**config.mk**
```make
export PLATFORM = ihp-sg13g2
export DESIGN_NAME = debug_word_tx
export DESIGN_NICKNAME = d
export VERILOG_FILES = /design/src/rtl/debug_pkg.sv /design/src/rtl/uart_baud_tick.sv /design/src/rtl/debug_word_tx.sv
export SDC_FILE = /design/constraint.sdc
export NUM_CORES = 1
export LEC_CHECK = 0
export BUFFER_PORTS_ARGS = -buffer_cell sg13g2_buf_2
export CAP_MARGIN = 20
export CORE_MARGIN = 24
export CORE_UTILIZATION = 40
export CTS_BUF_LIST = sg13g2_buf_4 sg13g2_buf_8
export CTS_CLUSTER_SIZE = 8
export DETAILED_ROUTE_END_ITERATION = 8
export SETUP_SLACK_MARGIN = 0.3
export SYNTH_ARGS = -nofsm -noshare
export SYNTH_HDL_FRONTEND = slang
export SYNTH_SLANG_ARGS = --single-unit
```
**constraint.sdc**
```tcl
create_clock -name clk -period 1.5 [get_ports clk]
set_clock_uncertainty 0.2 [all_clocks]
set_input_delay 0.075 -clock clk [delete_from_list [all_inputs] [get_ports clk]]
set_output_delay 0.075 -clock clk [all_outputs]
set_load 0.005 [all_outputs]
```
**src/rtl/debug_pkg.sv**
```systemverilog
// Shared debug-unit package: TX FSM state encoding and the UART framing constants
// used by both the debug word transmitter and the program-loading receiver.
package debug_pkg;

    typedef enum logic [2:0] {
        IDLE,
        START,
        DATA,
        PARITY,
        STOP,
        DONE
    } txState_t;

    localparam int   DEFAULT_CLKS_PER_BIT = 5208;  // 100 MHz / 19200 baud
    localparam logic START_BIT            = 1'b0;
    localparam logic STOP_BIT             = 1'b1;
    localparam int   DATA_BITS            = 8;

endpackage

```
**src/rtl/uart_baud_tick.sv**
```systemverilog
// Bit-period timer: emits a one-cycle tick every CLKS_PER_BIT cycles. The clear input
// restarts the period so the first bit after a request is a full bit long.
module uart_baud_tick
    import debug_pkg::*;
#(
    parameter int CLKS_PER_BIT = DEFAULT_CLKS_PER_BIT
) (
    input  logic clk,
    input  logic rst,
    input  logic clear,
    output logic tick
);

    localparam int            CW   = $clog2(CLKS_PER_BIT);
    localparam logic [CW-1:0] LAST = CW'(CLKS_PER_BIT - 1);

    logic [CW-1:0] cnt;

    // NOTE: sequential state is assigned with <= so every flop samples pre-edge values.
    always_ff @(posedge clk or negedge rst) begin
        if (!rst)              cnt <= '0;
        else if (clear)        cnt <= '0;
        else if (cnt == LAST)  cnt <= '0;
        else                   cnt <= cnt + CW'(1);
    end

    assign tick = (cnt == LAST) && !clear;

endmodule

```
**src/rtl/debug_word_tx.sv**
```systemverilog
// Sends 32-bit debug words to the host as WORD_BYTES UART frames, MSB byte first,
// LSB bit first. Define DEBUG_TX_PARITY_EN for 8E1 frames; default is 8N1.
module debug_word_tx
    import debug_pkg::*;
#(
    parameter int CLKS_PER_BIT = DEFAULT_CLKS_PER_BIT,
    parameter int WORD_BYTES   = 4
) (
    input  logic        clk,
    input  logic        rst,
    input  logic [31:0] in_word,
    input  logic        in_valid,
    output logic        out_ready,
    output logic        out_busy,
    output logic        out_done,
    output logic        TX
);

    localparam int                BYTE_W    = (WORD_BYTES > 1) ? $clog2(WORD_BYTES) : 1;
    localparam logic [BYTE_W-1:0] LAST_BYTE = BYTE_W'(WORD_BYTES - 1);
    localparam logic [2:0]        LAST_BIT  = 3'(DATA_BITS - 1);

    txState_t          state,    stateNxt;
    logic [31:0]       shiftReg, shiftNxt;
    logic [BYTE_W-1:0] byteCnt,  byteNxt;
    logic [2:0]        bitIdx,   bitNxt;
    logic              txNxt;
    logic              accept;
    logic              baudTick;

    // DONE behaves as IDLE so a queued word follows the last stop bit directly.
    assign out_ready = (state == IDLE) || (state == DONE);
    assign out_busy  = !out_ready;
    assign out_done  = (state == DONE);
    assign accept    = in_valid && out_ready;

    uart_baud_tick #(.CLKS_PER_BIT(CLKS_PER_BIT)) baudGen (
        .clk   (clk),
        .rst   (rst),
        .clear (accept),
        .tick  (baudTick)
    );

    always_ff @(posedge clk or negedge rst) begin
        if (!rst) begin
            state    <= IDLE;
            shiftReg <= '0;
            byteCnt  <= '0;
            bitIdx   <= '0;
            TX       <= STOP_BIT;
        end else begin
            state    <= stateNxt;
            shiftReg <= shiftNxt;
            byteCnt  <= byteNxt;
            bitIdx   <= bitNxt;
            TX       <= txNxt;
        end
    end

    // NOTE: every output of this block gets a default first, so no path infers a latch.
    always_comb begin
        stateNxt = state;
        shiftNxt = shiftReg;
        byteNxt  = byteCnt;
        bitNxt   = bitIdx;
        txNxt    = TX;
        case (state)
            IDLE, DONE: begin
                stateNxt = IDLE;
                txNxt    = STOP_BIT;
                if (accept) begin
                    stateNxt = START;
                    shiftNxt = in_word;
                    byteNxt  = '0;
                    bitNxt   = '0;
                    txNxt    = START_BIT;
                end
            end
            START: if (baudTick) begin
                stateNxt = DATA;
                txNxt    = shiftReg[24];
            end
            DATA: if (baudTick) begin
                // Rotating the current byte brings it back intact after eight bits.
                shiftNxt[31:24] = {shiftReg[24], shiftReg[31:25]};
                if (bitIdx == LAST_BIT) begin
                    bitNxt = '0;
`ifdef DEBUG_TX_PARITY_EN
                    stateNxt = PARITY;
                    txNxt    = ^shiftReg[31:24];
`else
                    stateNxt = STOP;
                    txNxt    = STOP_BIT;
`endif
                end else begin
                    bitNxt = bitIdx + 3'd1;
                    txNxt  = shiftReg[25];
                end
            end
`ifdef DEBUG_TX_PARITY_EN
            PARITY: if (baudTick) begin
                stateNxt = STOP;
                txNxt    = STOP_BIT;
            end
`endif
            STOP: if (baudTick) begin
                if (byteCnt == LAST_BYTE) begin
                    stateNxt = DONE;
                    byteNxt  = '0;
                end else begin
                    stateNxt = START;
                    byteNxt  = byteCnt + BYTE_W'(1);
                    shiftNxt = shiftReg << 8;
                    txNxt    = START_BIT;
                end
            end
            default: stateNxt = IDLE;
        endcase
    end

endmodule
```
**ihp-sg13g2_excerpts/config.mk**
```make
# From ihp-sg13g2/config.mk (excerpt)
# The design's config.mk overrides what is set with ?=.
export DONT_USE_CELLS += \
sg13g2_lgcp_1 \
sg13g2_sighold \
sg13g2_slgcp_1 \
sg13g2_dfrbp_2
export MIN_ROUTING_LAYER    ?= Metal2
export MAX_ROUTING_LAYER    ?= Metal5
```
**ihp-sg13g2_excerpts/tech.lef**
```lef
# From ihp-sg13g2/lef/sg13g2_tech.lef (excerpt)
LAYER Metal2
  TYPE ROUTING ;
  DIRECTION VERTICAL ;
  PITCH 0.48 ;
  WIDTH 0.20 ;
END Metal2
LAYER Metal3
  TYPE ROUTING ;
  DIRECTION HORIZONTAL ;
  PITCH 0.42 ;
  WIDTH 0.20 ;
END Metal3
LAYER Metal4
  TYPE ROUTING ;
  DIRECTION VERTICAL ;
  PITCH 0.48 ;
  WIDTH 0.20 ;
END Metal4
LAYER Metal5
  TYPE ROUTING ;
  DIRECTION HORIZONTAL ;
  PITCH 0.42 ;
  WIDTH 0.20 ;
END Metal5
# From ihp-sg13g2/lef/sg13g2_stdcell.lef (excerpt)
SITE CoreSite
  CLASS CORE ;
  SIZE 0.48 BY 3.78 ;
END CoreSite
```
**ihp-sg13g2_excerpts/setRC.tcl**
```tcl
# From ihp-sg13g2/setRC.tcl (excerpt)
# kohm/um and pF/um, for estimates until the routed wires are extracted.
set_layer_rc -layer Metal2 -resistance 2.53519E-03 -capacitance 1.69121E-04
set_layer_rc -layer Metal3 -resistance 1.54329E-03 -capacitance 1.82832E-04
set_layer_rc -layer Metal4 -resistance 6.31424E-04 -capacitance 1.66454E-04
set_layer_rc -layer Metal5 -resistance 6.84051E-04 -capacitance 8.57431E-05
set_wire_rc -signal -resistance 2.07259E-03 -capacitance 1.73072E-04
set_wire_rc -clock -resistance 2.48603E-03 -capacitance 1.44812E-04
```
**ihp-sg13g2_excerpts/cells.lib**
```liberty
/* An excerpt, not the whole library; the values are those that the flow read. It holds, for a
   selection of cell families, the type with the most instances after synthesis (run 1). Some cells
   of the worst setup path after synthesis (run 1) are included. Some of that path's arcs have their
   delay table, with only the index points near the path's slews and loads. Where several tables fit
   an arc's edges, the slowest sets its delay; tables that set no delay on this path are left out.
   Everything else is left out. */
/* ihp-sg13g2/lib/sg13g2_stdcell_typ_1p20V_25C.lib */
library (sg13g2_stdcell_typ_1p20V_25C) {
  delay_model : table_lookup;
  capacitive_load_unit (1,pf);
  leakage_power_unit : "1pW";
  time_unit : "1ns";
  voltage_unit : "1V";
  nom_temperature : 25;
  nom_voltage : 1.2;
  operating_conditions (sg13g2_stdcell_typ_1p20V_25C) {
    process : 1;
    temperature : 25;
    voltage : 1.2;
  }
  lu_table_template (TIMING_DELAY_7x7ds1) {
    variable_1 : input_net_transition;
    variable_2 : total_output_net_capacitance;
  }
  cell (sg13g2_a22oi_1) {
    area : 10.8486;
    cell_leakage_power : 138.865;
    pin (Y) {
      direction : "output";
      function : "!((A1*A2)+(B1*B2))";
    }
    pin (A1) {
      direction : "input";
      capacitance : 0.00310361;
      rise_capacitance : 0.00308057;
      fall_capacitance : 0.00312665;
    }
    pin (A2) {
      direction : "input";
      capacitance : 0.00309569;
      rise_capacitance : 0.00314706;
      fall_capacitance : 0.00304433;
    }
    pin (B1) {
      direction : "input";
      capacitance : 0.00303787;
      rise_capacitance : 0.00317505;
      fall_capacitance : 0.0029007;
    }
    pin (B2) {
      direction : "input";
      capacitance : 0.00301539;
      rise_capacitance : 0.00307879;
      fall_capacitance : 0.002952;
    }
  }
  cell (sg13g2_dfrbpq_1) {
    area : 48.9888;
    cell_leakage_power : 510.516;
    pin (Q) {
      direction : "output";
      function : "IQ";
      timing () {
        related_pin : "CLK";
        timing_sense : non_unate;
        timing_type : rising_edge;
        cell_rise (TIMING_DELAY_7x7ds1) {
          index_1 ("0.0186, 0.0966");
          index_2 ("0.001, 0.0234, 0.039");
          values ( \
            "0.156312, 0.221556, 0.264872", \
            "0.193883, 0.259702, 0.303134" \
          );
        }
      }
    }
    pin (CLK) {
      direction : "input";
      capacitance : 0.00276968;
      rise_capacitance : 0.00296935;
      fall_capacitance : 0.00253673;
    }
    pin (D) {
      direction : "input";
      capacitance : 0.00141962;
      rise_capacitance : 0.00140953;
      fall_capacitance : 0.00142972;
    }
    pin (RESET_B) {
      direction : "input";
      capacitance : 0.00508666;
      rise_capacitance : 0.00509659;
      fall_capacitance : 0.00507838;
    }
    ff (IQ,IQN) {
      clear : "RESET_B'";
      clocked_on : "CLK";
      next_state : "D";
    }
  }
  cell (sg13g2_inv_1) {
    area : 5.4432;
    cell_leakage_power : 63.0032;
    pin (Y) {
      direction : "output";
      function : "!(A)";
    }
    pin (A) {
      direction : "input";
      capacitance : 0.00286745;
      rise_capacitance : 0.0029192;
      fall_capacitance : 0.00281571;
    }
  }
  cell (sg13g2_mux2_1) {
    area : 18.144;
    pin (X) {
      direction : "output";
      function : "(!S*A0)+(S*A1)";
      timing () {
        related_pin : "S";
        timing_sense : negative_unate;
        timing_type : combinational;
        when : "(A0 * !A1)";
        cell_rise (TIMING_DELAY_7x7ds1) {
          index_1 ("0.0966, 0.174");
          index_2 ("0.001, 0.0234");
          values ( \
            "0.148863, 0.218209", \
            "0.169573, 0.238893" \
          );
        }
      }
    }
    pin (A0) {
      direction : "input";
      capacitance : 0.00278055;
      rise_capacitance : 0.00282301;
      fall_capacitance : 0.00273808;
    }
    pin (A1) {
      direction : "input";
      capacitance : 0.00288461;
      rise_capacitance : 0.0029269;
      fall_capacitance : 0.00284232;
    }
    pin (S) {
      direction : "input";
      capacitance : 0.00505031;
      rise_capacitance : 0.00509659;
      fall_capacitance : 0.00500403;
    }
  }
  cell (sg13g2_nand2_1) {
    area : 7.2576;
    cell_leakage_power : 81.2456;
    pin (Y) {
      direction : "output";
      function : "!(A*B)";
    }
    pin (A) {
      direction : "input";
      capacitance : 0.00288593;
      rise_capacitance : 0.00292764;
      fall_capacitance : 0.00284422;
    }
    pin (B) {
      direction : "input";
      capacitance : 0.00297812;
      rise_capacitance : 0.00309603;
      fall_capacitance : 0.0028602;
    }
  }
  cell (sg13g2_nand4_1) {
    area : 10.8864;
    pin (Y) {
      direction : "output";
      function : "!(A*B*C*D)";
      timing () {
        related_pin : "C";
        timing_sense : negative_unate;
        timing_type : combinational;
        cell_fall (TIMING_DELAY_7x7ds1) {
          index_1 ("0.0186, 0.0966, 0.174");
          index_2 ("0.001, 0.0234, 0.039");
          values ( \
            "0.0791897, 0.257114, 0.379621", \
            "0.10484, 0.287102, 0.410026", \
            "0.122763, 0.31317, 0.436788" \
          );
        }
      }
    }
    pin (A) {
      direction : "input";
      capacitance : 0.00287103;
      rise_capacitance : 0.00290247;
      fall_capacitance : 0.00283958;
    }
    pin (B) {
      direction : "input";
      capacitance : 0.00301034;
      rise_capacitance : 0.00310698;
      fall_capacitance : 0.00291369;
    }
    pin (C) {
      direction : "input";
      capacitance : 0.00302907;
      rise_capacitance : 0.00313842;
      fall_capacitance : 0.00291972;
    }
    pin (D) {
      direction : "input";
      capacitance : 0.00299934;
      rise_capacitance : 0.00312127;
      fall_capacitance : 0.00287742;
    }
  }
  cell (sg13g2_o21ai_1) {
    area : 9.072;
    cell_leakage_power : 126.64;
    pin (Y) {
      direction : "output";
      function : "!((A1+A2)*B1)";
    }
    pin (A1) {
      direction : "input";
      capacitance : 0.00337155;
      rise_capacitance : 0.00346418;
      fall_capacitance : 0.00327892;
    }
    pin (A2) {
      direction : "input";
      capacitance : 0.0033406;
      rise_capacitance : 0.00352754;
      fall_capacitance : 0.00315366;
    }
    pin (B1) {
      direction : "input";
      capacitance : 0.00320963;
      rise_capacitance : 0.00329962;
      fall_capacitance : 0.00311964;
    }
  }
  cell (sg13g2_or4_1) {
    area : 14.5152;
    pin (X) {
      direction : "output";
      function : "(A+B+C+D)";
      timing () {
        related_pin : "D";
        timing_sense : positive_unate;
        timing_type : combinational;
        cell_fall (TIMING_DELAY_7x7ds1) {
          index_1 ("0.0186, 0.0966, 0.174, 0.3294");
          index_2 ("0.001, 0.0234, 0.039");
          values ( \
            "0.140717, 0.227439, 0.269335", \
            "0.166576, 0.253652, 0.295168", \
            "0.190548, 0.278023, 0.319844", \
            "0.228767, 0.317814, 0.359922" \
          );
        }
      }
    }
    pin (A) {
      direction : "input";
      capacitance : 0.00258785;
      rise_capacitance : 0.00260102;
      fall_capacitance : 0.00257468;
    }
    pin (B) {
      direction : "input";
      capacitance : 0.00249715;
      rise_capacitance : 0.00253225;
      fall_capacitance : 0.00246206;
    }
    pin (C) {
      direction : "input";
      capacitance : 0.00246439;
      rise_capacitance : 0.00251537;
      fall_capacitance : 0.00241342;
    }
    pin (D) {
      direction : "input";
      capacitance : 0.00238229;
      rise_capacitance : 0.00248657;
      fall_capacitance : 0.00227801;
    }
  }
}
```
* Cells and area after synthesis (run 1), for the excerpt's cell types *
instances and area
  library cell                   number  total area (µm²)
  dfrbpq_1                       54      2645.4
  o21ai_1                        41      372.0
  inv_1                          33      179.6
  nand2_1                        29      210.5
  a22oi_1                        25      271.2
  mux2_1                         9       163.3
  nand4_1                        7       76.2
  or4_1                          1       14.5
  types not in the excerpt (20)  111     1105.0
  total                          310     5037.6

* Worst setup path after synthesis (run 1), arc by arc *
No wires, ideal clock.

start of the path
  kind = register to register
  launch clock arrival = 0.0000 ns

arcs
  library cell  arc     transitions  input transition (ns)  fanout  output load (pF)  cell delay (ns)  output arrival (ns)
  dfrbpq_1      CLK->Q  rise->rise   0.0000                 6       0.0206            0.2044           0.2044
  nand4_1       C->Y    rise->fall   0.0924                 3       0.0105            0.1804           0.3848
  or4_1         D->X    fall->fall   0.1534                 4       0.0115            0.2252           0.6100
  o21ai_1       A2->Y   fall->rise   0.0702                 1       0.0039            0.0986           0.7086
  buf_4         A->X    rise->rise   0.0886                 7       0.0237            0.1271           0.8357
  nand2_2       A->Y    rise->fall   0.0431                 8       0.0400            0.1257           0.9614
  mux2_1        S->X    fall->rise   0.1310                 1       0.0014            0.1593           1.1207

at the end point
  arrival time = 1.1207 ns
  required time = 1.1820 ns
  setup slack = 0.0614 ns

==> impl_table.tex, run 1 <==
\begin{tabular}{lr}
\hline
Metric & Value \\
\hline
\multicolumn{2}{l}{\textbf{GRT}} \\
Aggregate global routing overflow & 0 \\
Pin count of the biggest net entering global routing & 9 \\
First-pass GRT wire length & about 16000 um \\
Vias in the first global route & 2554 \\
Global-route total usage across every layer & between 5 and 6\% \\
Initial antenna violation count & 0 \\
\multicolumn{2}{l}{\textbf{Timing}} \\
Number of pins exceeding their max-slew limit in the final report & 0 \\
Final hold violation count & 0 \\
Pin slew with the least headroom to its limit & just over 400 ps \\
Number of max-fanout violations in the final report & 0 \\
Max Clk Rate & 0.7186 GHz \\
Total Negative Setup Slacks & 0 ps \\
Min cycle time layout & between 1000 and 1500 ps \\
Final count of negative-setup-slack endpoints & 0 \\
Post-route worst setup slack & between 100 and 150 ps \\
Final Cycle Share & between 90\% and 100\% \\
Max-slew headroom & about 84\% \\
RSZ-0062 raised after global routing & yes \\
\multicolumn{2}{l}{\textbf{Critical path}} \\
Startpoint type of the worst setup path & flop \\
Signal arrival time at the worst endpoint & approximately 1300 ps \\
Classification of the worst setup path & flop to flop \\
Top fanout value on the critical path & 8 \\
Largest stage delay, worst path & around 230 ps \\
Library cell contributing the largest single delay on the critical path & sg13g2\_or4\_1 \\
Type of element capturing the critical path & flop \\
Cell-by-cell listing of the critical path & nand4\_1 -> or4\_1 -> o21ai\_1 -> nand2\_2 -> buf\_8 -> mux2\_1 \\
Number of buffers and inverters on the critical path & 1 \\
Data required time of the critical path & roughly 1400 ps \\
CP top delay family & simple AND/OR/NAND/NOR gates \\
\multicolumn{2}{l}{\textbf{Yosys}} \\
Synth Flop Type & sg13g2\_dfrbpq\_1 \\
Synthesis warning total & 1 \\
Synthesized netlist net count & between 300 and 400 \\
Total standard cell area after synthesis & a little over 0.005 mm2 \\
Leading cell types by count after synthesis & 54 x sg13g2\_dfrbpq\_1, 41 x sg13g2\_o21ai\_1, 33 x sg13g2\_inv\_1 \\
Synthesized flop and latch total & 54 \\
Most used standard cell by instance count after synthesis & sg13g2\_dfrbpq\_1 \\
Cell count after synthesis & between 300 and 400 \\
Mean area per synthesized cell & around 16 um2 \\
Seq/Total Area, Yosys & between 50\% and 60\% \\
Unique cell type count in the Yosys netlist & 28 \\
Share of the synthesized area in the top cell type & 52.51\% \\
Cell types with the largest area share after synthesis & sg13g2\_dfrbpq\_1 53\%, sg13g2\_o21ai\_1 7.4\%, sg13g2\_a22oi\_1 5.4\% \\
Post-synth top area cell & sg13g2\_dfrbpq\_1 \\
\multicolumn{2}{l}{\textbf{Route}} \\
Average vias per placed instance & 5.512 \\
Post-detailed-routing wire length & 9622 um \\
Length of the first detailed-routing pass in iterations & 4 \\
Number of violations reported at the end of detailed-routing iteration 0 & 91 \\
Via count & approximately 2500 \\
Average wire length per cell after detail routing & approximately 22 um \\
DRT antenna net count & 0 \\
Final routed DRC violation total & 0 \\
\multicolumn{2}{l}{\textbf{Die}} \\
Die height & about 160 um \\
Width of the die & approximately 160 um \\
Core Rows & 29 \\
Number of tap cells added at floorplan & 0 \\
Io pins & 39 \\
Area of the die & approximately 0.026 mm2 \\
Core ar. & $\sim$0.012 mm2 \\
Starting density of the core & roughly two fifths \\
\multicolumn{2}{l}{\textbf{Cells and area}} \\
Layout cell share with drive strength beyond 1 & 20.90\% \\
Layout-stage area growth over the synthesis result & 32.48\% \\
Final Instance Area & between 0.006 and 0.007 mm2 \\
Number of nets in the layout & 475 \\
Core occupancy in the finished layout & between 50\% and 60\% \\
Filler Cell Count & about 680 \\
Final antenna diode count & 0 \\
\multicolumn{2}{l}{\textbf{Clock network}} \\
Cell at the root of the clock tree & sg13g2\_buf\_4 \\
\# H-tree levels & 3 \\
Number of sinks on the clock net & between 50 and 60 \\
Clock transition at the register clock pins on the worst setup and hold paths after CTS & 60 ps \\
Total CTS buffers & 9 \\
Clk buf depth & 2 \\
Later-pin clock latency in the skew report & roughly 240 ps \\
CTS tree & done \\
\multicolumn{2}{l}{\textbf{Placement}} \\
Placer's final routability congestion estimate & $\sim$0.49 \\
Detail Placement HPWL & between 7000 and 8000 um \\
Setup slack at placement & -20.90 ps \\
\# port buffers & 38 \\
Placed inst area & approximately 0.0055 mm2 \\
\multicolumn{2}{l}{\textbf{Hold path}} \\
Classification of the worst-slack hold path & input port to flop \\
\multicolumn{2}{l}{\textbf{Power and ir drop}} \\
Standby leakage power & 0.3934 uW \\
Power density cells & between 300 and 400 mW/mm2 \\
Peak ir drop on the vdd network & between 6 and 7 mV \\
\multicolumn{2}{l}{\textbf{Run}} \\
Max-capacitance violation count & 0 \\
\multicolumn{2}{l}{\textbf{Run status}} \\
Outcome & finished clean \\
\hline
\end{tabular}
[per-stage QoR]
stage / total power, uW / hold slack, ps / cells
after floorplan: 1950 / -29.43 / 310
after global placement: 2011 / 38.77 / 369
after detailed placement: 2011 / 37.30 / 369
after CTS: 2602 / 22.94 / 441
after global routing: 2668 / 61.29 / 445
final: 2587 / 38.82 / 445
[worst register-to-register path: stages, from the launching register on]
cell             delay, ps
sg13g2_dfrbpq_2        190
sg13g2_nand4_1         160
sg13g2_or4_1           230
sg13g2_o21ai_1         170
sg13g2_nand2_2          90
sg13g2_buf_8           100
sg13g2_mux2_1          130
[cell type report]
type / count / area, um2 / area share (%)
flip-flops and latches: 54 / 2658 / 39.82
repair buffers: 134 / 1559 / 23.35
clock inverters: 7 / 38.10 / 0.5708
clock buffers: 9 / 130.6 / 1.957
multi-input cells: 208 / 2110 / 31.61
inverters: 33 / 179.6 / 2.691
[path summary, 6_finish.rpt]
kind / start / end / slack (ps) / cells past startpoint
max in group asynchronous: rst / shiftReg[30] / 450 / 4
hold / removal: in_valid / TX / 40 / 5
setup / recovery: baudGen.cnt[2] / shiftReg[30] / 110 / 6
hold reg to reg: shiftReg[15] / shiftReg[15] / 100 / 2
setup reg to reg: baudGen.cnt[2] / shiftReg[30] / 110 / 6
min in group asynchronous: rst / baudGen.cnt[3] / 250 / 2
[registers in the layout, summed over array words and instances (netlist names)]
register	flops
bitIdx	3
baudGen.cnt	13
state	3
TX	1
byteCnt	2
shiftReg	32
[layout by cell type, fill, tap and decap left out]
master / count
sg13g2_or2_1: 2
sg13g2_buf_8: 9
sg13g2_nand4_1: 7
sg13g2_xor2_1: 9
sg13g2_nand2_2: 2
sg13g2_a22oi_1: 25
sg13g2_nor2b_2: 1
sg13g2_nor2_2: 6
sg13g2_nand3_1: 12
sg13g2_inv_1: 40
sg13g2_a21oi_1: 4
sg13g2_dlygate4sd3_1: 35
sg13g2_and2_2: 2
sg13g2_o21ai_1: 41
sg13g2_a21oi_2: 1
sg13g2_and4_1: 1
sg13g2_buf_1: 38
sg13g2_dfrbpq_2: 7
sg13g2_dfrbpq_1: 47
sg13g2_nor4_2: 1
sg13g2_nor2b_1: 3
sg13g2_buf_2: 47
sg13g2_nor2_1: 19
sg13g2_nand2_1: 28
sg13g2_nor3_2: 2
sg13g2_xnor2_1: 7
sg13g2_mux2_1: 9
sg13g2_a221oi_1: 2
sg13g2_nand2b_1: 19
sg13g2_or4_1: 1
sg13g2_buf_4: 14
sg13g2_and2_1: 3
sg13g2_or3_2: 1
[logic make-up (layout without fill, tap and decap cells)]
group / Yosys count / in the layout / synth area share [%]
xor+xnor: 16 / 16 / 4.610
compound gates: 73 / 73 / 14.24
simple gates: 110 / 110 / 18.80
flops: 54 / 54 / 52.51
buf+inv: 48 / 183 / 6.591
mux: 9 / 9 / 3.242
[per-layer routing]
metal,global-route usage [%],wire (um),vias up
Metal5,0,0,-
Metal4,0.1049,132,0
Metal3,8.067,4145,32
Metal2,13.16,5344,1067
Metal1,-,-,1354
[repair_timing]
| action | in CTS | in global routing |
|---|---|---|
| setup endpoints to repair | 57 | 55 |
| endpoints found under the hold margin | 38 | 5 |
| gates resized for setup | 31 | 12 |
| pin swaps | 34 | 9 |
| setup buffers | 22 | 3 |
| hold buffers | 34 | 1 |
[where the power goes]
part	switching [uW]	internal (uW)	total (uW)
clock	311	235	547
combinational	48.2	95.4	144
sequential	4.57	1890	1900
total	364	2220	2590
(Power assumes the default switching activity.)
==> inputs of run 2 (changes only) <==
==> constraint.sdc (replaced) <==
create_clock -name clk -period 1.5 [get_ports clk]
set_clock_uncertainty 0.2 [all_clocks]
set_input_delay 0.075 -clock clk [delete_from_list [all_inputs] [get_ports clk]]
set_output_delay 0.075 -clock clk [all_outputs]
set_load 0.1 [all_outputs]
==> impl_table.tex, run 2 (synthesis gave the netlist of run 1 again) <==
\begin{tabular}{lr}
\hline
Metric & Value \\
\hline
\multicolumn{2}{l}{\textbf{Run status}} \\
Outcome & finished clean \\
\multicolumn{2}{l}{\textbf{Critical path}} \\
Cell-by-cell listing of the critical path & nor2b\_2 -> and4\_2 -> nand3\_1 -> buf\_1 -> nand2\_2 -> buf\_4 -> a22oi\_1 \\
Data required time of the critical path & 1420 ps \\
Largest stage delay, worst path & about 240 ps \\
Classification of the worst setup path & flop to flop \\
Signal arrival time at the worst endpoint & around 1300 ps \\
Type of element capturing the critical path & flop \\
Top fanout value on the critical path & 8 \\
Library cell contributing the largest single delay on the critical path & sg13g2\_and4\_2 \\
Startpoint type of the worst setup path & flop \\
\multicolumn{2}{l}{\textbf{Power and ir drop}} \\
Internal portion of total power & 2220 uW \\
Switching power share of the total & between 10\% and 20\% \\
Power density cells & about 390 mW/mm2 \\
Switching power of the nets & $\sim$380 uW \\
Logic pwr share & under 10\% \\
Sequential group share of total power & 72.9\% \\
Part of the power in the clock network & a little over a fifth \\
Peak ir drop on the vdd network & about 5 mV \\
Standby leakage power & roughly 0.4 uW \\
\multicolumn{2}{l}{\textbf{Cells and area}} \\
Commonest non-fill, non-tap cell in the layout & sg13g2\_buf\_2 \\
Top flop regs & shiftReg x32, baudGen.cnt x13 \\
Filler Cell Count & around 670 \\
Final Instance Area & 0.006690 mm2 \\
Sequential cell area & 0.002658 mm2 \\
Top library cells by usage in the layout, fill and taps aside & 51 x sg13g2\_buf\_2, 47 x sg13g2\_dfrbpq\_1, 41 x sg13g2\_o21ai\_1 \\
Register name with the most flops & shiftReg \\
Layout-stage area growth over the synthesis result & 32.77\% \\
Number of nets in the layout & 475 \\
Layout cell share with drive strength beyond 1 & around 23\% \\
Area used by multi-input combinational logic & about 0.0021 mm2 \\
Number of flip-flops under the largest register name & 32 \\
Final antenna diode count & 0 \\
\multicolumn{2}{l}{\textbf{Placement}} \\
Detail Placement HPWL & about 7100 um \\
\# port buffers & 38 \\
Placed inst area & about 0.0055 mm2 \\
Placer's final routability congestion estimate & $\sim$0.49 \\
\multicolumn{2}{l}{\textbf{Clock network}} \\
Later-pin clock latency in the skew report & about 240 ps \\
Cell at the root of the clock tree & sg13g2\_buf\_4 \\
Clk buf depth & 2 \\
CTS tree & done \\
\# H-tree levels & 3 \\
Number of sinks on the clock net & 54 \\
Clock transition at the register clock pins on the worst setup and hold paths after CTS & about 60 ps \\
Total CTS buffers & 9 \\
\multicolumn{2}{l}{\textbf{Run}} \\
Max-capacitance violation count & 0 \\
\multicolumn{2}{l}{\textbf{Route}} \\
Average vias per placed instance & 5.901 \\
Final routed DRC violation total & 0 \\
DRT antenna net count & 0 \\
Post-detailed-routing wire length & 10160 um \\
Number of violations reported at the end of detailed-routing iteration 0 & 218 \\
Average wire length per cell after detail routing & 22.83 um \\
Via count & around 2600 \\
Length of the first detailed-routing pass in iterations & 4 \\
\multicolumn{2}{l}{\textbf{Timing}} \\
Final hold violation count & 0 \\
Min cycle time layout & between 1000 and 1500 ps \\
Final count of negative-setup-slack endpoints & 0 \\
Final Cycle Share & between 90\% and 100\% \\
Max-slew headroom & 89.82\% \\
Total Negative Setup Slacks & 0 ps \\
Number of max-fanout violations in the final report & 0 \\
RSZ-0062 raised after global routing & yes \\
Number of pins exceeding their max-slew limit in the final report & 0 \\
Pin slew with the least headroom to its limit & $\sim$260 ps \\
Max Clk Rate & 0.7203 GHz \\
\multicolumn{2}{l}{\textbf{Die}} \\
Area of the die & about 0.026 mm2 \\
Die height & 160.2 um \\
Core ar. & $\sim$0.012 mm2 \\
Core Rows & 29 \\
Io pins & 39 \\
Width of the die & between 150 and 200 um \\
Number of tap cells added at floorplan & 0 \\
Starting density of the core & approximately 40\% \\
\multicolumn{2}{l}{\textbf{GRT}} \\
Global-route total usage across every layer & 5.512\% \\
Pin count of the biggest net entering global routing & 9 \\
First-pass GRT wire length & $\sim$16000 um \\
Initial antenna violation count & 0 \\
Vias in the first global route & about 2700 \\
Aggregate global routing overflow & 0 \\
\multicolumn{2}{l}{\textbf{Hold path}} \\
Classification of the worst-slack hold path & flop to flop \\
\hline
\end{tabular}
## run 2: cell count changes in the layout (fill, tap and decap cells not counted), moves of 2 or more
cell	before	now
sg13g2_buf_4	14	12
sg13g2_nand2_2	2	4
sg13g2_buf_8	9	7
sg13g2_buf_2	47	51
sg13g2_nand2_1	28	26
## run 2: final cells by class
| cell class | instances | area share, % |
|---|---|---|
| clock buffer | 9 | 1.953 |
| clock inverter | 7 | 0.5696 |
| inverter | 33 | 2.712 |
| multi-input combinational | 208 | 31.90 |
| sequential | 54 | 39.73 |
| timing repair buffer | 134 | 23.14 |
## run 2: critical path: cells and delay by family (launching register included)
kind                   cells  cell delay [ps]
AND/OR/NAND/NOR            4              550
flip-flops                 1              230
AO/OA/AOI/OAI              1               80
buffers and inverters      2              220
## run 2: worst paths after layout
check / start / end / slack (ps) / cells past startpoint
setup / recovery: baudGen.cnt[10] / shiftReg[15] / 110 / 7
hold / removal: shiftReg[4] / shiftReg[4] / 100 / 2
setup reg to reg: baudGen.cnt[10] / shiftReg[15] / 110 / 7
hold reg to reg: shiftReg[4] / shiftReg[4] / 100 / 2
max in group asynchronous: rst / shiftReg[9] / 350 / 4
min in group asynchronous: rst / baudGen.cnt[9] / 210 / 2
## run 2: through the flow
step | power (uW) | setup slack [ps] | hold WS, ps | util [%] | cells
4_1_cts | 2617 | 94.12 | 108.6 | 54.12 | 442
5_1_grt | 2692 | 22.05 | 118.9 | 54.57 | 445
2_1_floorplan | 1955 | 84.43 | -29.43 | - | 310
6_report | 2602 | 111.6 | 102.1 | 54.57 | 445
3_5_place_dp | 2015 | -33.72 | 38.60 | 44.93 | 368
3_3_place_gp | 2014 | 31.96 | 37.64 | 44.93 | 368
## run 2: power groups by stage
stage / clock [uW] / combinational, uW / sequential [uW]
finish: 559 / 147 / 1900
global route: 639 / 160 / 1890
CTS: 576 / 146 / 1900
detailed placement: 0 / 92.6 / 1920
global placement: 0 / 91.3 / 1920
floorplan: 0 / 32.5 / 1920
## run 2: what timing repair did
| item | CTS | global route |
|---|---|---|
| hold endpoints to repair | 42 | 0 |
| setup buffers | 24 | 3 |
| pin swaps | 33 | 5 |
| hold buffers | 34 | 0 |
| resized for setup | 42 | 9 |
| endpoints found under the setup margin | 56 | 53 |
## run 2: layer usage
| metal | vias to the layer above | part of all wire, % | wire length, um | GRT usage, % |
|---|---|---|---|---|
| Metal1 | 1360 | - | - | - |
| Metal2 | 1175 | 54 | 5532 | 14.19 |
| Metal3 | 85 | 42 | 4245 | 8.499 |
| Metal4 | 6 | 3.2 | 330 | 0 |
| Metal5 | - | 0.51 | 52 | 0 |
==> inputs of run 3 (changes only) <==
--- a/config.mk
+++ b/config.mk
@@ -5,6 +5,7 @@
 export SDC_FILE = /design/constraint.sdc
 export NUM_CORES = 1
 export LEC_CHECK = 0
+export ABC_AREA = 1
 export BUFFER_PORTS_ARGS = -buffer_cell sg13g2_buf_2
 export CAP_MARGIN = 20
 export CORE_MARGIN = 24
@@ -12,6 +13,7 @@
 export CTS_BUF_LIST = sg13g2_buf_4 sg13g2_buf_8
 export CTS_CLUSTER_SIZE = 8
 export DETAILED_ROUTE_END_ITERATION = 8
+export GPL_TIMING_DRIVEN = 0
 export SETUP_SLACK_MARGIN = 0.3
 export SYNTH_ARGS = -nofsm -noshare
 export SYNTH_HDL_FRONTEND = slang
==> impl_table.tex, run 3 <==
\begin{tabular}{lr}
\hline
Metric & Value \\
\hline
\multicolumn{2}{l}{\textbf{Placement}} \\
Detail Placement HPWL & 7425 um \\
Placer's final routability congestion estimate & between 0.4 and 0.5 \\
Setup slack at placement & -363.6 ps \\
\# port buffers & 38 \\
\multicolumn{2}{l}{\textbf{Route}} \\
DRT antenna net count & 0 \\
Average vias per placed instance & between 5 and 6 \\
Length of the first detailed-routing pass in iterations & 4 \\
Via count & 2823 \\
Final routed DRC violation total & 0 \\
Average wire length per cell after detail routing & about 24 um \\
Number of violations reported at the end of detailed-routing iteration 0 & roughly 180 \\
Post-detailed-routing wire length & 12500 um \\
\multicolumn{2}{l}{\textbf{GRT}} \\
Vias in the first global route & between 2000 and 3000 \\
First-pass GRT wire length & 18340 um \\
Pin count of the biggest net entering global routing & 9 \\
Aggregate global routing overflow & 0 \\
Initial antenna violation count & 0 \\
Global-route total usage across every layer & about 6.5\% \\
\multicolumn{2}{l}{\textbf{Cells and area}} \\
Number of nets in the layout & approximately 550 \\
Layout-stage area growth over the synthesis result & 66.19\% \\
Top flop regs & shiftReg x32, baudGen.cnt x13 \\
Commonest non-fill, non-tap cell in the layout & sg13g2\_buf\_1 \\
Top library cells by usage in the layout, fill and taps aside & 67 x sg13g2\_buf\_1, 57 x sg13g2\_buf\_2, 45 x sg13g2\_dfrbpq\_1 \\
Layout cell share with drive strength beyond 1 & 38.88\% \\
Final antenna diode count & 0 \\
Number of flip-flops under the largest register name & 32 \\
Register name with the most flops & shiftReg \\
\multicolumn{2}{l}{\textbf{Yosys}} \\
Compound-gate portion of the synthesized area & roughly 15\% \\
Unique cell type count in the Yosys netlist & 21 \\
Leading cell types by count after synthesis & 54 x sg13g2\_dfrbpq\_1, 43 x sg13g2\_inv\_1, 42 x sg13g2\_nor2\_1 \\
Post-synth top area cell & sg13g2\_dfrbpq\_1 \\
Share of synthesized area spent on multiplexers & about 1.1\% \\
Synthesized netlist net count & approximately 350 \\
Synthesis warning total & 1 \\
Seq/Total Area, Yosys & around 55\% \\
Dominant combinational cell family by area after synthesis & simple AND/OR/NAND/NOR gates \\
Cell types with the largest area share after synthesis & sg13g2\_dfrbpq\_1 55\%, sg13g2\_o21ai\_1 7.4\%, sg13g2\_nor2\_1 6.3\% \\
Most used standard cell by instance count after synthesis & sg13g2\_dfrbpq\_1 \\
Synth Flop Type & sg13g2\_dfrbpq\_1 \\
Share of the synthesized area in the top cell type & 55.08\% \\
Fraction of synthesized cell area in xor and xnor cells & 0\% \\
Mean area per synthesized cell & $\sim$15 um2 \\
Total standard cell area after synthesis & 0.004803 mm2 \\
Synthesized flop and latch total & 54 \\
Cell count after synthesis & between 300 and 400 \\
Simple-Gate Fraction of Synth Area & about a fifth \\
\multicolumn{2}{l}{\textbf{Clock network}} \\
Total CTS buffers & 9 \\
Clock transition at the register clock pins on the worst setup and hold paths after CTS & about 50 ps \\
\# H-tree levels & 3 \\
Cell at the root of the clock tree & sg13g2\_buf\_4 \\
CTS tree & done \\
Clk buf depth & 2 \\
Number of sinks on the clock net & between 50 and 60 \\
Later-pin clock latency in the skew report & 240 ps \\
\multicolumn{2}{l}{\textbf{Die}} \\
Die height & 157.6 um \\
Core Rows & 28 \\
Number of tap cells added at floorplan & 0 \\
Io pins & 39 \\
Width of the die & roughly 160 um \\
Area of the die & 0.02483 mm2 \\
Starting density of the core & around two fifths \\
Core ar. & between 0.01 and 0.015 mm2 \\
\multicolumn{2}{l}{\textbf{Timing}} \\
Max Clk Rate & slightly above 0.6 GHz \\
RSZ-0062 raised after global routing & yes \\
Number of pins exceeding their max-slew limit in the final report & 0 \\
Hold slack & approximately 8 ps \\
Final Cycle Share & 107.0\% \\
Post-route worst setup slack & -104.3 ps \\
Final count of negative-setup-slack endpoints & 37 \\
Pin slew with the least headroom to its limit & roughly 240 ps \\
Final hold violation count & 0 \\
Number of max-fanout violations in the final report & 0 \\
Min cycle time layout & 1604 ps \\
Max-slew headroom & between 90\% and 100\% \\
\multicolumn{2}{l}{\textbf{Critical path}} \\
R2R Path Start & state[0] \\
Critical path origin & state[0] \\
Top fanout value on the critical path & 8 \\
Data required time of the critical path & between 1000 and 1500 ps \\
Type of element capturing the critical path & flop \\
Startpoint type of the worst setup path & flop \\
Library cell contributing the largest single delay on the critical path & sg13g2\_dfrbpq\_2 \\
Signal arrival time at the worst endpoint & 1500 ps \\
Classification of the worst setup path & flop to flop \\
Largest stage delay, worst path & 220 ps \\
Most repeated library cell on the critical path & sg13g2\_buf\_8 \\
Cell-by-cell listing of the critical path & inv\_4 -> buf\_1 -> and3\_1 -> buf\_2 -> buf\_8 -> nor2\_2 -> buf\_8 -> o21ai\_1 -> nand2\_2 -> buf\_8 -> buf\_16 -> o21ai\_1 \\
\multicolumn{2}{l}{\textbf{Power and ir drop}} \\
Peak ir drop on the vdd network & roughly 12 mV \\
Standby leakage power & 0.3075 uW \\
Tot Pwr & 6809 uW \\
Power density cells & $\sim$850 mW/mm2 \\
\multicolumn{2}{l}{\textbf{Run status}} \\
Failing checks & setup timing \\
Outcome & finished with violations \\
\multicolumn{2}{l}{\textbf{Run}} \\
Max-capacitance violation count & 0 \\
\multicolumn{2}{l}{\textbf{Hold path}} \\
Classification of the worst-slack hold path & input port to async pin \\
\hline
\end{tabular}
==> run 3: final cells by class <==
type | count | area (um2)
clock buffer | 9 | 130.6
timing repair buffer | 187 | 2517
fill | 533 | 3602
inverter | 43 | 277.6
multi-input combinational | 204 | 2105
clock inverter | 7 | 38.10
buffer | 13 | 252.2
sequential | 54 | 2662
==> run 3: path summary, 6_finish.rpt <==
| kind | end | slack, ps | depth (start not counted) |
|---|---|---|---|
| max | shiftReg[24] | -100 | 12 |
| min | state[1] | 8 | 2 |
| max reg2reg | shiftReg[24] | -100 | 12 |
| min reg2reg | shiftReg[31] | 90 | 2 |
| max in group asynchronous | shiftReg[12] | 590 | 4 |
| min in group clk | baudGen.cnt[5] | 60 | 5 |
==> run 3: repair_timing <==
action | CTS | global route
endpoints found under the setup margin | 54 | 57
resized for setup | 133 | 46
cloned | 0 | 0
setup buffers | 64 | 29
hold endpoints to repair | 33 | 0
hold buffers | 33 | 0
pin swaps | 27 | 23
==> run 3: cell families (layout without fill, tap and decap cells) <==
kind of cell | count (synthesis) | after routing
simple gates | 124 | 124
compound gates | 77 | 77
buf+inv | 56 | 259
flops | 54 | 54
mux | 3 | 3
==> run 3: layer usage <==
layer / GRT usage (%) / routed length, um
Metal2: 17.46 / 7292
Metal3: 9.451 / 4879
Metal4: 0 / 325
Metal5: 0 / 0
==> run 3: stage by stage <==
| stage | cell area (um2) | setup TNS [ps] | utilization, % | cells |
|---|---|---|---|---|
| 2_1_floorplan | 4953 | -30010 | - | 314 |
| 3_3_place_gp | 5298 | -2408 | 45.74 | 352 |
| 3_5_place_dp | 5465 | -10010 | 47.18 | 375 |
| 4_1_cts | 7483 | -30.41 | 64.60 | 488 |
| 5_1_grt | 7982 | -5230 | 68.91 | 517 |
| 6_report | 7982 | -1100 | 68.91 | 517 |
==> run 3: critical path: cells and delay by family (launching register included) <==
family / cells / cell delay [ps]
AOI/OAI and AO/OA: 2 / 220
DFF: 1 / 220
buffers and inverters: 7 / 540
and+or+nand+nor: 3 / 290
==> run 3: report_power, final <==
group	total, uW	internal, uW	switching [uW]
Sequential	2890	2720	170
Clock	576	236	339
Combinational	3340	1780	1560
